Note: the PDK is modified. The flow below ran on ASAP7 with modified .lib files, in which the cells' delays, pin capacitances and power were randomly rescaled. The results are therefore not those of the original ASAP7. The other PDK files (.lef, .gds, wire RC) are unchanged.

--- src/rtl/move_pkg.sv ---
// Shared types and helpers for the move-control input stage.
package move_pkg;

  // Direction requested by the synchronised keys (or held by the FSM).
  typedef enum logic [1:0] {
    DIR_NONE  = 2'd0,
    DIR_LEFT  = 2'd1,
    DIR_RIGHT = 2'd2
  } dir_t;

  // Hold-to-repeat controller states.
  typedef enum logic [1:0] {
    IDLE   = 2'd0,
    ARMED  = 2'd1,
    DELAY  = 2'd2,
    REPEAT = 2'd3
  } state_t;

  // Left alone or right alone selects a direction; both keys cancel out.
  function automatic dir_t decode_dir(input logic key_l, input logic key_r);
    dir_t d;
    d = DIR_NONE;
    if (key_l && !key_r) begin
      d = DIR_LEFT;
    end else if (key_r && !key_l) begin
      d = DIR_RIGHT;
    end
    return d;
  endfunction

  // Larger of two integers, used to size the repeat counter.
  function automatic int max_int(input int a, input int b);
    return (a > b) ? a : b;
  endfunction

endpackage

--- src/rtl/key_sync.sv ---
// Two-flop synchroniser for asynchronous push-button levels.
module key_sync #(
  parameter int WIDTH = 2
) (
  input  logic             clk,
  input  logic             reset,
  input  logic [WIDTH-1:0] async_i,
  output logic [WIDTH-1:0] sync_o
);

  logic [WIDTH-1:0] meta_q;
  logic [WIDTH-1:0] sync_q;

  // First flop may go metastable; second flop gives a settled level.
  always_ff @(posedge clk) begin
    if (!reset) begin
      meta_q <= '0;
      sync_q <= '0;
    end else begin
      meta_q <= async_i;
      sync_q <= meta_q;
    end
  end

  assign sync_o = sync_q;

endmodule

--- src/rtl/move_ctrl.sv ---
// Move controller: synchronises the keys, generates the move tick and
// produces registered update_player/left/right strobes with hold-to-repeat.
module move_ctrl
  import move_pkg::*;
#(
  parameter int TICK_DIV     = 4,
  parameter int REPEAT_DELAY = 3,
  parameter int REPEAT_RATE  = 2
) (
  input  logic clk,
  input  logic reset,
  input  logic key_left,
  input  logic key_right,
  input  logic game_Over,
  output logic update_player,
  output logic left,
  output logic right
);

  localparam int TICK_W = (TICK_DIV > 1) ? $clog2(TICK_DIV) : 1;
  localparam int CNT_W  = $clog2(max_int(REPEAT_DELAY, REPEAT_RATE) + 1);

  localparam logic [TICK_W-1:0] TICK_LAST  = TICK_W'(TICK_DIV - 1);
  localparam logic [CNT_W-1:0]  DELAY_LAST = CNT_W'(REPEAT_DELAY - 1);
  localparam logic [CNT_W-1:0]  RATE_LAST  = CNT_W'(REPEAT_RATE - 1);

  logic [1:0]        keys_sync;
  dir_t              dir;

  logic [TICK_W-1:0] tick_cnt_q;
  logic [TICK_W-1:0] tick_cnt_d;
  logic              tick;

  state_t            state_q;
  state_t            state_d;
  dir_t              held_dir_q;
  dir_t              held_dir_d;
  logic [CNT_W-1:0]  rpt_cnt_q;
  logic [CNT_W-1:0]  rpt_cnt_d;
  logic [CNT_W-1:0]  rpt_limit;
  logic              emit;

  logic              upd_q;
  logic              upd_d;
  logic              left_q;
  logic              left_d;
  logic              right_q;
  logic              right_d;

  key_sync #(
    .WIDTH (2)
  ) u_key_sync (
    .clk     (clk),
    .reset   (reset),
    .async_i ({key_left, key_right}),
    .sync_o  (keys_sync)
  );

  assign dir = decode_dir(keys_sync[1], keys_sync[0]);

  // Free-running tick divider; keeps counting through game over.
  always_comb begin
    tick       = (tick_cnt_q == TICK_LAST);
    tick_cnt_d = tick ? '0 : tick_cnt_q + 1'b1;
  end

  // Tick counter register.
  always_ff @(posedge clk) begin
    if (!reset) begin
      tick_cnt_q <= '0;
    end else begin
      tick_cnt_q <= tick_cnt_d;
    end
  end

  // FSM state, held direction, repeat counter and registered strobes.
  always_ff @(posedge clk) begin
    if (!reset) begin
      state_q    <= IDLE;
      held_dir_q <= DIR_NONE;
      rpt_cnt_q  <= '0;
      upd_q      <= 1'b0;
      left_q     <= 1'b0;
      right_q    <= 1'b0;
    end else begin
      state_q    <= state_d;
      held_dir_q <= held_dir_d;
      rpt_cnt_q  <= rpt_cnt_d;
      upd_q      <= upd_d;
      left_q     <= left_d;
      right_q    <= right_d;
    end
  end

  // Next-state logic; a release or direction change beats an emit.
  always_comb begin
    state_d    = state_q;
    held_dir_d = held_dir_q;
    rpt_cnt_d  = rpt_cnt_q;
    emit       = 1'b0;
    rpt_limit  = (state_q == DELAY) ? DELAY_LAST : RATE_LAST;

    if (game_Over) begin
      state_d = IDLE;
    end else begin
      unique case (state_q)
        IDLE: begin
          if (dir != DIR_NONE) begin
            held_dir_d = dir;
            state_d    = ARMED;
          end
        end
        ARMED: begin
          // A release here is ignored so a short tap still moves once.
          if (dir != DIR_NONE) begin
            held_dir_d = dir;
          end
          if (tick) begin
            emit      = 1'b1;
            rpt_cnt_d = '0;
            state_d   = DELAY;
          end
        end
        DELAY, REPEAT: begin
          if (dir == DIR_NONE) begin
            state_d = IDLE;
          end else if (dir != held_dir_q) begin
            held_dir_d = dir;
            state_d    = ARMED;
          end else if (tick) begin
            if (rpt_cnt_q == rpt_limit) begin
              emit      = 1'b1;
              rpt_cnt_d = '0;
              state_d   = REPEAT;
            end else begin
              rpt_cnt_d = rpt_cnt_q + 1'b1;
            end
          end
        end
        default: begin
          state_d = IDLE;
        end
      endcase
    end
  end

  // Output decode: strobe plus exactly one direction qualifier on emit.
  always_comb begin
    upd_d   = emit;
    left_d  = emit && (held_dir_d == DIR_LEFT);
    right_d = emit && (held_dir_d == DIR_RIGHT);
  end

  assign update_player = upd_q;
  assign left          = left_q;
  assign right         = right_q;

endmodule

--- config.mk ---
export PLATFORM = asap7
export DESIGN_NAME = move_ctrl
export DESIGN_NICKNAME = d
export VERILOG_FILES = /design/src/rtl/move_pkg.sv /design/src/rtl/key_sync.sv /design/src/rtl/move_ctrl.sv
export SDC_FILE = /design/constraint.sdc
export NUM_CORES = 1
export LEC_CHECK = 0
export BUFFER_PORTS_ARGS = -buffer_cell BUFx4_ASAP7_75t_R
export CORE_UTILIZATION = 30
export CORNER = TC
export DETAILED_ROUTE_END_ITERATION = 10
export GPL_ROUTABILITY_DRIVEN = 0
export GPL_TIMING_DRIVEN = 0
export SETUP_SLACK_MARGIN = 10.0
export SLEW_MARGIN = 15
export SYNTH_ARGS = -nofsm -noshare
export SYNTH_HDL_FRONTEND = slang
export SYNTH_HIERARCHICAL = 1
export SYNTH_MINIMUM_KEEP_SIZE = 0
export SYNTH_SLANG_ARGS = --single-unit
export TC_NLDM_LIB_FILES = /design/modified/asap7sc7p5t_AO_RVT_TT_nldm_211120.lib /design/modified/asap7sc7p5t_INVBUF_RVT_TT_nldm_220122.lib /design/modified/asap7sc7p5t_OA_RVT_TT_nldm_211120.lib /design/modified/asap7sc7p5t_SIMPLE_RVT_TT_nldm_211120.lib /design/modified/asap7sc7p5t_SEQ_RVT_TT_nldm_220123.lib
--- constraint.sdc ---
# times in ps, capacitances in fF
create_clock -name clk -period 265 [get_ports clk]
set_input_delay 53 -clock clk [delete_from_list [all_inputs] [get_ports clk]]
set_output_delay 53 -clock clk [all_outputs]
set_load 0.5 [all_outputs]
--- asap7_excerpts/config.mk ---
# Excerpt of asap7/config.mk
# The design's config.mk overrides what is set with ?=.
export DONT_USE_CELLS          = *x1p*_ASAP7* *xp*_ASAP7*
export DONT_USE_CELLS          += SDF* ICG*
export PLACE_DENSITY ?= 0.60
export MIN_ROUTING_LAYER       ?= M2
export MIN_CLK_ROUTING_LAYER   ?= M4
export MAX_ROUTING_LAYER       ?= M7
--- asap7_excerpts/tech.lef ---
# Excerpt of asap7/lef/asap7_tech_1x_201209.lef
LAYER M2
  TYPE ROUTING ;
  DIRECTION HORIZONTAL ;
  WIDTH 0.018 ;
  PITCH 0.045 0.036 ;
END M2
LAYER M3
  TYPE ROUTING ;
  DIRECTION VERTICAL ;
  PITCH 0.036 ;
  WIDTH 0.018 ;
END M3
LAYER M4
  TYPE ROUTING ;
  DIRECTION HORIZONTAL ;
  PITCH 0.048 ;
  WIDTH 0.024 ;
END M4
LAYER M5
  TYPE ROUTING ;
  DIRECTION VERTICAL ;
  PITCH 0.048 ;
  WIDTH 0.024 ;
END M5
LAYER M6
  TYPE ROUTING ;
  DIRECTION HORIZONTAL ;
  PITCH 0.064 ;
  WIDTH 0.032 ;
END M6
LAYER M7
  TYPE ROUTING ;
  DIRECTION VERTICAL ;
  PITCH 0.064 ;
  WIDTH 0.032 ;
  TYPE ROUTING ;
  DIRECTION VERTICAL ;
END M7
# Excerpt of asap7/lef/asap7sc7p5t_28_R_1x_220121a.lef
SITE asap7sc7p5t
  CLASS CORE ;
  SIZE 0.054 BY 0.270 ;
END asap7sc7p5t
--- asap7_excerpts/setRC.tcl ---
# Excerpt of asap7/setRC.tcl
# Resistance in kohm and capacitance in fF, per um of wire. Final timing uses extracted values instead.
set_layer_rc -layer M2 -resistance 4.62311E-02 -capacitance 1.84542E-01
set_layer_rc -layer M3 -resistance 3.63251E-02 -capacitance 1.53955E-01
set_layer_rc -layer M4 -resistance 2.03083E-02 -capacitance 1.89434E-01
set_layer_rc -layer M5 -resistance 1.93005E-02 -capacitance 1.71593E-01
set_layer_rc -layer M6 -resistance 1.18619E-02 -capacitance 1.76146E-01
set_layer_rc -layer M7 -resistance 1.25311E-02 -capacitance 1.47030E-01
set_wire_rc -signal -resistance 3.23151E-02 -capacitance 1.73323E-01
set_wire_rc -clock -resistance 5.13971E-02 -capacitance 1.44549E-01
--- asap7_excerpts/modified/cells.lib ---
/* modified .lib (not the original values) */
/* An excerpt, not the whole library; the values are the modified ones that the flow read. It holds,
   for a selection of cell families, the type with the most total area after synthesis. It also
   covers part of the worst setup path after synthesis. Some of that path's arcs have their delay
   table, with only the index points near the path's slews and loads. Where several tables fit an
   arc's edges, the slowest sets its delay; tables that set no delay on this path are left out.
   Further tables are examples, with their first few index points only. All files have the units and
   conditions of the first. Other cells, attributes and tables are omitted. */
/* /design/modified/asap7sc7p5t_AO_RVT_TT_nldm_211120.lib (modified) */
library (asap7sc7p5t_AO_RVT_TT_nldm_211120) {
  delay_model : table_lookup;
  capacitive_load_unit (1,ff);
  leakage_power_unit : "1pW";
  time_unit : "1ps";
  voltage_unit : "1V";
  nom_voltage : 0.7;
  lu_table_template (delay_template_7x7_x1) {
    variable_1 : input_net_transition;
    variable_2 : total_output_net_capacitance;
  }
  cell (AO21x1_ASAP7_75t_R) {
    area : 0.08748;
    leakage_power () {
      value : 158.946;
    }
    pin (Y) {
      direction : output;
      function : "(A1 * A2) + (B)";
    }
    pin (A1) {
      direction : input;
      capacitance : 0.561585;
    }
    pin (A2) {
      direction : input;
      capacitance : 0.57572;
    }
    pin (B) {
      direction : input;
      capacitance : 0.576444;
    }
  }
  cell (AO221x2_ASAP7_75t_R) {
    area : 0.16038;
    pin (Y) {
      direction : output;
      function : "(A1 * A2) + (B1 * B2) + (C)";
      timing () {
        related_pin : "A2";
        timing_sense : positive_unate;
        timing_type : combinational;
        when : "(A1 * !B1 * !B2 * !C)";
        cell_rise (delay_template_7x7_x1) {
          index_1 ("5, 10, 20");
          index_2 ("1.44, 2.88");
          values ( \
            "30.2938, 34.3631", \
            "31.4388, 35.5105", \
            "33.6251, 37.6823" \
          );
        }
      }
    }
    pin (A1) {
      direction : input;
      capacitance : 0.476063;
    }
    pin (A2) {
      direction : input;
      capacitance : 0.441505;
    }
    pin (B1) {
      direction : input;
      capacitance : 0.522735;
    }
    pin (B2) {
      direction : input;
      capacitance : 0.489563;
    }
    pin (C) {
      direction : input;
      capacitance : 0.486096;
    }
  }
}
/* /design/modified/asap7sc7p5t_INVBUF_RVT_TT_nldm_220122.lib (modified) */
library (asap7sc7p5t_INVBUF_RVT_TT_nldm_211120) {
  lu_table_template (delay_template_7x7_x1) {
    variable_1 : input_net_transition;
    variable_2 : total_output_net_capacitance;
  }
  power_lut_template (power_template_7x7_x1) {
    variable_1 : input_transition_time;
    variable_2 : total_output_net_capacitance;
  }
  cell (BUFx6f_ASAP7_75t_R) {
    area : 0.1458;
    leakage_power () {
      value : 351.974;
    }
    pin (Y) {
      direction : output;
      function : "A";
      timing () {
        related_pin : "A";
        timing_sense : positive_unate;
        timing_type : combinational;
        cell_rise (delay_template_7x7_x1) {
          index_1 ("5, 10, 20");
          index_2 ("2.88, 5.76");
          values ( \
            "13.6607, 15.9127", \
            "15.2705, 17.5179", \
            "18.3447, 20.5829" \
          );
        }
      }
    }
    pin (A) {
      direction : input;
      capacitance : 1.08258;
    }
  }
  cell (INVx1_ASAP7_75t_R) {
    area : 0.04374;
    leakage_power () {
      value : 33.7648;
    }
    pin (Y) {
      direction : output;
      function : "!A";
      timing () {
        related_pin : "A";
        timing_sense : negative_unate;
        timing_type : combinational;
        cell_rise (delay_template_7x7_x1) {
          index_1 ("20, 40");
          index_2 ("0.72, 1.44, 2.88");
          values ( \
            "7.76744, 10.23, 14.1803", \
            "10.5122, 13.8681, 18.9182" \
          );
        }
      }
      internal_power () {
        related_pin : "A";
        rise_power (power_template_7x7_x1) {
          index_1 ("5, 10, 20");
          index_2 ("0.72, 1.44");
          values ( \
            "0.12036, 0.123509", \
            "0.115075, 0.118046", \
            "0.113221, 0.115099" \
          );
        }
      }
    }
    pin (A) {
      direction : input;
      capacitance : 0.626127;
    }
  }
}
/* /design/modified/asap7sc7p5t_OA_RVT_TT_nldm_211120.lib (modified) */
library (asap7sc7p5t_OA_RVT_TT_nldm_211120) {
  lu_table_template (delay_template_7x7_x1) {
    variable_1 : input_net_transition;
    variable_2 : total_output_net_capacitance;
  }
  cell (OA21x2_ASAP7_75t_R) {
    area : 0.10206;
    leakage_power () {
      value : 104.915;
    }
    pin (Y) {
      direction : output;
      function : "(A1 * B) + (A2 * B)";
      timing () {
        related_pin : "A1";
        timing_sense : positive_unate;
        timing_type : combinational;
        cell_rise (delay_template_7x7_x1) {
          index_1 ("5, 10, 20");
          index_2 ("1.44, 2.88, 5.76");
          values ( \
            "17.6693, 20.7587, 26.1207", \
            "18.9433, 22.0306, 27.386", \
            "21.7164, 24.7567, 30.1216" \
          );
        }
      }
    }
    pin (A1) {
      direction : input;
      capacitance : 0.604606;
    }
    pin (A2) {
      direction : input;
      capacitance : 0.637531;
    }
    pin (B) {
      direction : input;
      capacitance : 0.624193;
    }
  }
}
/* /design/modified/asap7sc7p5t_SIMPLE_RVT_TT_nldm_211120.lib (modified) */
library (asap7sc7p5t_SIMPLE_RVT_TT_nldm_211120) {
  lu_table_template (delay_template_7x7_x1) {
    variable_1 : input_net_transition;
    variable_2 : total_output_net_capacitance;
  }
  power_lut_template (power_template_7x7_x1) {
    variable_1 : input_transition_time;
    variable_2 : total_output_net_capacitance;
  }
  cell (AND2x2_ASAP7_75t_R) {
    area : 0.08748;
    leakage_power () {
      value : 139.301;
    }
    pin (Y) {
      direction : output;
      function : "(A * B)";
      internal_power () {
        related_pin : "B";
        rise_power (power_template_7x7_x1) {
          index_1 ("5, 10");
          index_2 ("1.44, 2.88");
          values ( \
            "0.250389, 0.261724", \
            "0.245552, 0.256764" \
          );
        }
      }
    }
    pin (A) {
      direction : input;
      capacitance : 0.517159;
    }
    pin (B) {
      direction : input;
      capacitance : 0.563165;
    }
  }
  cell (AND2x4_ASAP7_75t_R) {
    area : 0.1458;
    pin (Y) {
      direction : output;
      function : "(A * B)";
      timing () {
        related_pin : "A";
        timing_sense : positive_unate;
        timing_type : combinational;
        cell_rise (delay_template_7x7_x1) {
          index_1 ("20, 40");
          index_2 ("2.88, 5.76");
          values ( \
            "24.3428, 28.2156", \
            "28.3748, 32.3695" \
          );
        }
      }
    }
    pin (A) {
      direction : input;
      capacitance : 1.09442;
    }
    pin (B) {
      direction : input;
      capacitance : 1.05547;
    }
  }
  cell (NAND2x1_ASAP7_75t_R) {
    area : 0.08748;
    leakage_power () {
      value : 82.112;
    }
    pin (Y) {
      direction : output;
      function : "(!A) + (!B)";
      timing () {
        related_pin : "A";
        timing_sense : negative_unate;
        timing_type : combinational;
        cell_rise (delay_template_7x7_x1) {
          index_1 ("5, 10, 20");
          index_2 ("0.72, 1.44");
          values ( \
            "10.1696, 13.0745", \
            "11.8506, 14.8509", \
            "15.4357, 18.3794" \
          );
        }
      }
    }
    pin (A) {
      direction : input;
      capacitance : 1.20802;
    }
    pin (B) {
      direction : input;
      capacitance : 1.2082;
    }
  }
  cell (NOR2x1_ASAP7_75t_R) {
    area : 0.08748;
    leakage_power () {
      value : 50.0583;
    }
    pin (Y) {
      direction : output;
      function : "(!A * !B)";
      timing () {
        related_pin : "A";
        timing_sense : negative_unate;
        timing_type : combinational;
        cell_rise (delay_template_7x7_x1) {
          index_1 ("5, 10, 20");
          index_2 ("0.72, 1.44, 2.88");
          values ( \
            "11.4902, 14.9637, 21.8065", \
            "13.3517, 16.8526, 23.731", \
            "16.3073, 20.2029, 27.1182" \
          );
        }
      }
    }
    pin (A) {
      direction : input;
      capacitance : 0.881197;
    }
    pin (B) {
      direction : input;
      capacitance : 0.895118;
    }
  }
  cell (OR3x2_ASAP7_75t_R) {
    area : 0.10206;
    leakage_power () {
      value : 181.885;
    }
    pin (Y) {
      direction : output;
      function : "(A) + (B) + (C)";
      timing () {
        related_pin : "A";
        timing_sense : positive_unate;
        timing_type : combinational;
        cell_rise (delay_template_7x7_x1) {
          index_1 ("5, 10, 20");
          index_2 ("1.44, 2.88, 5.76");
          values ( \
            "10.2785, 12.4538, 16.449", \
            "11.4606, 13.6315, 17.628", \
            "13.6546, 15.8261, 19.8065" \
          );
        }
      }
    }
    pin (A) {
      direction : input;
      capacitance : 0.550058;
    }
    pin (B) {
      direction : input;
      capacitance : 0.512534;
    }
    pin (C) {
      direction : input;
      capacitance : 0.539837;
    }
  }
  cell (XOR2x2_ASAP7_75t_R) {
    area : 0.16038;
    leakage_power () {
      value : 289.547;
    }
    pin (Y) {
      direction : output;
      function : "(A * !B) + (!A * B)";
      timing () {
        related_pin : "A";
        timing_sense : positive_unate;
        timing_type : combinational;
        when : "!B";
        cell_rise (delay_template_7x7_x1) {
          index_1 ("5, 10");
          index_2 ("1.44, 2.88, 5.76");
          values ( \
            "19.9337, 23.3144, 29.1083", \
            "20.9776, 24.3559, 30.1497" \
          );
        }
      }
    }
    pin (A) {
      direction : input;
      capacitance : 1.14184;
    }
    pin (B) {
      direction : input;
      capacitance : 1.20532;
    }
  }
}
/* /design/modified/asap7sc7p5t_SEQ_RVT_TT_nldm_220123.lib (modified) */
library (asap7sc7p5t_SEQ_RVT_TT_nldm_220123) {
  lu_table_template (delay_template_7x7) {
    variable_1 : input_net_transition;
    variable_2 : total_output_net_capacitance;
  }
  power_lut_template (passive_power_template_7x1) {
    variable_1 : input_transition_time;
  }
  cell (DFFHQNx1_ASAP7_75t_R) {
    area : 0.2916;
    leakage_power () {
      value : 222.845;
    }
    pin (QN) {
      direction : output;
      function : "IQN";
      timing () {
        related_pin : "CLK";
        timing_sense : non_unate;
        timing_type : rising_edge;
        cell_fall (delay_template_7x7) {
          index_1 ("5, 10");
          index_2 ("2.88, 5.76");
          values ( \
            "60.1238, 72.7986", \
            "61.8968, 74.572" \
          );
        }
      }
    }
    pin (CLK) {
      direction : input;
      capacitance : 0.427262;
      internal_power () {
        when : "(!D * !QN)";
        fall_power (passive_power_template_7x1) {
          index_1 ("5, 10, 20");
          values ( \
            "0.717296, 0.713006, 0.705632" \
          );
        }
      }
    }
    pin (D) {
      direction : input;
      capacitance : 0.50294;
    }
    ff (IQN,IQNN) {
      clocked_on : "CLK";
      next_state : "!D";
    }
  }
}
# results with the modified .lib
### Word level (Yosys, flattened, before mapping)

Index checks and enable logic that the tools add are counted.

* reduce and logical (&&, ||, !) cells: 16
* bitwise logic cells: 2
* add/sub/neg operators: 2
* equality and inequality tests: 15
* muxes and demuxes: 28

Operators by type and width (number)
* $mux W2: 18
* $ne A2 B2 Y1 const B: 5
* $eq A2 B2 Y1 const B: 4
* $ne A4 B4 Y1 const B: 2
* $pmux W2 S2: 2
* $reduce_or A2 Y1: 4
* $mux W1: 6
* $pmux W2 S3: 1
* $reduce_and A6 Y1: 1
* $add A2 B1 Y2 const B: 2
* $eq A2 B1 Y1 const B: 2
* $logic_and A1 B1 Y1: 4
* $logic_not A2 Y1: 2
* $reduce_and A4 Y1: 1
* $reduce_bool A2 Y1: 2
* $eq A2 B2 Y1: 1
* $logic_not A1 Y1: 2
* $ne A2 B2 Y1: 1
* $not A1 Y1: 2
* $pmux W1 S2: 1

* bits in registers: 15
* output and inout bits: 3
* input port bits: 5

### Depth between registers and ports, before layout

* word-level depth: 11
* gate-level depth with buffers: 7
* mapped depth without buffers: 6

### By module

Netlist, hierarchy kept.

Modules (own cells, without submodules)
* move_ctrl: times used 1, seq. area each 3.208 um^2, area an instance 9.623 um^2, cells each 76
* key_sync: times used 1, seq. area each 1.166 um^2, area an instance 1.691 um^2, cells each 12

### Worst setup path after synthesis

No wires, ideal clock.

* kind: reg2reg
* from: reg rpt_cnt_q[1]
* to: reg left_q, in the netlist left
* cell stages (with the launch flop): 6
* clock period less this slack: 218.9 ps
* slack: 46.1 ps
* library setup time: 15.7 ps
* data required time: 249.3 ps
* data arrival time: 203.2 ps
* cells stage by stage: DFFHQNx1 INVx1 AND3x1 AO221x2 AND5x2 AND2x4

* word-level cells in the longest chain between the ends: 8

Ends and longest elaborated chain
* from (decl): line move_ctrl.sv:38 `logic [CNT_W-1:0] rpt_cnt_q;`
* from (signal assigned): line move_ctrl.sv:88 `rpt_cnt_q <= rpt_cnt_d;`
* $eq A2 B2 Y1: line move_ctrl.sv:131 `if (rpt_cnt_q == rpt_limit) begin`
* $mux W1: line move_ctrl.sv:131
* $mux W1: line move_ctrl.sv:130 `end else if (tick) begin`
* $mux W1: line move_ctrl.sv:127 `end else if (dir != held_dir_q) begin`
* $mux W1: line move_ctrl.sv:125 `if (dir == DIR_NONE) begin`
* $pmux W1 S2: line move_ctrl.sv:106 `unique case (state_q)`
* $mux W1: line move_ctrl.sv:103 `if (game_Over) begin`
* $logic_and A1 B1 Y1: line move_ctrl.sv:150 `left_d = emit && (held_dir_d == DIR_LEFT);`
* to (signal assigned): line move_ctrl.sv:90 `left_q <= left_d;`
* to (decl): line move_ctrl.sv:45 `logic left_q;`

Every way passes these cells.
A chain may end at the register's enable or synchronous reset.

### Final worst setup path

* from: reg rpt_cnt_q[1]
* to: reg right_q, in the netlist right

* word-level cells in the longest chain between the ends: 8

Ends and longest elaborated chain
* $eq A2 B2 Y1: line move_ctrl.sv:131
* $mux W1: line move_ctrl.sv:131
* $mux W1: line move_ctrl.sv:130
* $mux W1: line move_ctrl.sv:127
* $mux W1: line move_ctrl.sv:125
* $pmux W1 S2: line move_ctrl.sv:106
* $mux W1: line move_ctrl.sv:103
* $logic_and A1 B1 Y1: line move_ctrl.sv:151 `right_d = emit && (held_dir_d == DIR_RIGHT);`
* to (signal assigned): line move_ctrl.sv:91 `right_q <= right_d;`
* to (decl): line move_ctrl.sv:47 `logic right_q;`

Every way passes these cells.

### Use of the excerpt's cells after synthesis

Instances and area
* DFFHQNx1: number 15, area of all instances 4.374 um^2
* INVx1: number 17, area of all instances 0.744 um^2
* AND2x2: number 8, area of all instances 0.700 um^2
* OA21x2: number 5, area of all instances 0.510 um^2
* AO21x1: number 5, area of all instances 0.437 um^2
* NAND2x1: number 4, area of all instances 0.350 um^2
* NOR2x1: number 4, area of all instances 0.350 um^2
* XOR2x2: number 2, area of all instances 0.321 um^2
* AND2x4: number 2, area of all instances 0.292 um^2
* BUFx6f: number 2, area of all instances 0.292 um^2
* AO221x2: number 1, area of all instances 0.160 um^2
* OR3x2: number 1, area of all instances 0.102 um^2
* types not in the excerpt (14): number 22, area of all instances 2.683 um^2
* total: number 88, area of all instances 11.314 um^2

### Slew, load and delay along the worst setup path after synthesis

No wires, ideal clock.

* kind: reg2reg
* launch clock arrival: 0.0 ps

Arc by arc
* DFFHQNx1: arc CLK->QN, transitions rise->fall, slew at the input 0.0 ps, fanout 6, load 3.41 fF, arc delay 60.7 ps, output arrival 60.7 ps
* INVx1: arc A->Y, transitions fall->rise, slew at the input 39.1 ps, fanout 2, load 1.09 fF, arc delay 12.1 ps, output arrival 72.8 ps
* AND3x1: arc C->Y, transitions rise->rise, slew at the input 13.6 ps, fanout 2, load 1.04 fF, arc delay 28.7 ps, output arrival 101.5 ps
* AO221x2: arc A2->Y, transitions rise->rise, slew at the input 17.6 ps, fanout 1, load 1.00 fF, arc delay 31.9 ps, output arrival 133.3 ps
* AND5x2: arc E->Y, transitions rise->rise, slew at the input 13.2 ps, fanout 3, load 2.69 fF, arc delay 48.0 ps, output arrival 181.3 ps
* AND2x4: arc A->Y, transitions rise->rise, slew at the input 23.8 ps, fanout 1, load 0.50 fF, arc delay 21.9 ps, output arrival 203.2 ps

* data arrival time: 203.2 ps
* data required time: 249.3 ps
* slack: 46.1 ps

# results with the modified .lib
==> qor.csv <==
metric,value,unit
status,completed,
Routed WL,169,um
RSZ-0062 raised after global routing,false,
Fin Setup TNS,0,ps
Lkg Pwr,11.03,nW
Post-Syn Area,11.31,sq um
sequential share of power,0.605,
Clock Skew,3.038,ps
pwr dens,10760,mW/mm^2
hold depth,2,
DP Wirelength,130.2,um
chip width,8.141,um
Post-Syn Area per Cell,0.1286,sq um
# rows,22,
max cap viols,0,
"Data required, critical path",297,ps
fin area,13.59,sq um
IO Pins,8,
worst skew pair latency,40,ps
Peak Freq,4398,MHz
Cells after Synth,88,
reg2reg path depth,5,
starting density of the core,0.3121,
fin crit share,0.8581,
Post-CTS Resized,0,
area delta synth->final,20.10,%
Hold Startpoint,game_Over,
GRT overflow,0,
WP data arrival,260,ps
"flops & latches, synth",15,
Die Y-Extent,8.141,um
die area,66.28,sq um
Reg2Reg Setup Slack,38,ps
Core Area,36.25,sq um
CTS tree,done,
Unique masters post-synth,26,
CTS Hold Bufs,0,
final net count,105,
Util after Layout,0.3749,
DR vias/cell,5.133,
Fillers,178,
Final Slew Violations,0,
WL M3,87,um
Num CTS Buffers,3,
CTS sink count,15,
Port Buffers,7,
post-route ant nets,0,
Setup CP Type,reg2reg,
DR WL/cell,1.182,um
max layer used,M5,
"commonest non-fill, non-tap cell in the layout",INVx1,
Tot GR Track Use,0.03577,
first-pass GRT wire length,297,um
Via Count,734,
Slew Limit Headroom,0.8464,
routed wl M4,15,um
Ys Warns,33,
CTS Root Cell,BUFx2,
Crit. End Element,register,
DRT M2 WL,62,um
Gate power share,0.137,
RR Endpoint,right,
Slew @ Worst Pin,49.16,ps
Initial DRC Count,22,
Net Switching,0.00003143,W
minimum clock period,227.4,ps
largest net degree at the start of global routing,10,
clock group share of total power,0.258,
Worst Hold Path EP,state_q[1],
Placed Area,13.31,sq um
Crit Path Max Fanout,6,
number of global-route vias before repair,719,
TritonRoute pass-1 iters,2,
final setup vio count,0,
"Hold Vio Cnt, Final",0,
Sw Share,0.2149,
fraction of layout instances using a drive strength above 1,0.4141,
Critical R2R Launch,rpt_cnt_q[1],
Pint,0.0001148,W
"CTS clk-pin slew, worst paths",26,ps
H-tree levels,1,
Hold Crit Class,in2reg,
Post-CTS Setup Bufs,0,
Worst VDD drop,1.730,mV
most frequent cells in the layout,"INVx1, DFFHQNx1, AND2x2",
clk buf depth,2,
DRC Markers,0,
Pwr Total,0.0001462,W
critical path startpoint category,register,
sequential-to-total area share from yosys stat,0.3866,
diode count,0,
Post-Syn Nets,93,
[sequential cells by signal, indices dropped and copies added, names as in the netlist]
signal / count
state_q: 2
right: 1
update_player: 1
rpt_cnt_q: 2
u_key_sync/meta_q: 2
tick_cnt_q: 2
held_dir_q: 2
left: 1
u_key_sync/sync_o: 2
[worst max-delay path, stage by stage (launching register included)]
cell and delay [ps]:
DFFHQNx1 71, INVx1 13, AND3x1 31, AO221x2 33
AND5x2 49, AND2x4 22
[area by class of cell]
| type | instances | area (sq um) | share of cell area |
|---|---|---|---|
| Tap cell | 44 | 1.283 | 0.09442 |
| Clock inverter | 1 | 0.05832 | 0.004292 |
| Buffer | 3 | 0.3791 | 0.02790 |
| Inverter | 18 | 0.8019 | 0.05901 |
| Timing Repair Buffer | 7 | 0.7144 | 0.05257 |
| Multi-Input combinational cell | 52 | 5.759 | 0.4238 |
| Clock buffer | 3 | 0.2187 | 0.01609 |
| Sequential cell | 15 | 4.374 | 0.3219 |
[logic make-up (layout without fill, tap and decap cells)]
group | Yosys count | count (layout) | synth area share
AOI/OAI and AO/OA | 22 | 22 | 0.2255
DFF | 15 | 15 | 0.3866
buffers and inverters | 21 | 32 | 0.1044
xor gates and xnor gates | 2 | 2 | 0.02835
and+or+nand+nor | 28 | 28 | 0.2552
[layer usage]
layer / vias to the layer above / GRT usage
M1: 314 / -
M2: 378 / 0.06344
M3: 37 / 0.07578
M4: 5 / 0.02229
M5: 0 / 0.01300
M6: 0 / 0
M7: - / 0
[power groups by stage]
| stage | sequential, W | combinational, W | clock [W] |
|---|---|---|---|
| CTS | 0.0000884 | 0.0000201 | 0.0000387 |
| finish | 0.0000885 | 0.0000200 | 0.0000378 |
| floorplan | 0.0000918 | 0.0000165 | 0 |
| global route | 0.0000886 | 0.0000208 | 0.0000407 |
| detailed placement | 0.0000920 | 0.0000200 | 0 |
| global placement | 0.0000919 | 0.0000197 | 0 |
[per-stage QoR]
| step | hold WS, ps | instances | worst slack, ps |
|---|---|---|---|
| global route | 26.69 | 143 | 32.42 |
| CTS | 25.50 | 143 | 37.17 |
| floorplan | 48.84 | 88 | 46.14 |
| global placement | 60.03 | 139 | 41.04 |
| detailed placement | 60.44 | 139 | 38.08 |
| finish | 27.50 | 143 | 37.60 |
[synth_stat cells, drive strengths merged]
| cell | instances | area (sq um) |
|---|---|---|
| XOR2 | 2 | 0.3208 |
| OA21 | 5 | 0.5103 |
| AND5 | 2 | 0.4082 |
| AOI21 | 1 | 0.1166 |
| AO32 | 2 | 0.2333 |
| AND2 | 10 | 0.9914 |
| DFFHQN | 15 | 4.374 |
| OA31 | 1 | 0.2187 |
| AO21 | 5 | 0.4374 |
| OR3 | 2 | 0.1895 |
| AND4 | 2 | 0.2333 |
| OAI21 | 3 | 0.3499 |
| AND3 | 3 | 0.2624 |
| BUF | 3 | 0.3791 |
| NAND2 | 4 | 0.3499 |
| NOR2 | 4 | 0.3499 |
| OR4 | 1 | 0.1021 |
| INV | 18 | 0.8019 |
| AOI211 | 1 | 0.1750 |
| OA211 | 3 | 0.3499 |
| AO221 | 1 | 0.1604 |
[worst max path at each step]
| stage | startpoint | to | slack (ps) | depth (start not counted) |
|---|---|---|---|---|
| final | rpt_cnt_q[1] | right | 38 | 5 |
| after global placement | rpt_cnt_q[1] | left | 41 | 5 |
| after floorplan | rpt_cnt_q[1] | left | 46 | 5 |
| after CTS | state_q[1] | right | 37 | 4 |
| after global routing | rpt_cnt_q[1] | right | 32 | 5 |
| after detailed placement | rpt_cnt_q[1] | left | 38 | 5 |
No activity file was read; power rests on OpenSTA's default activity.
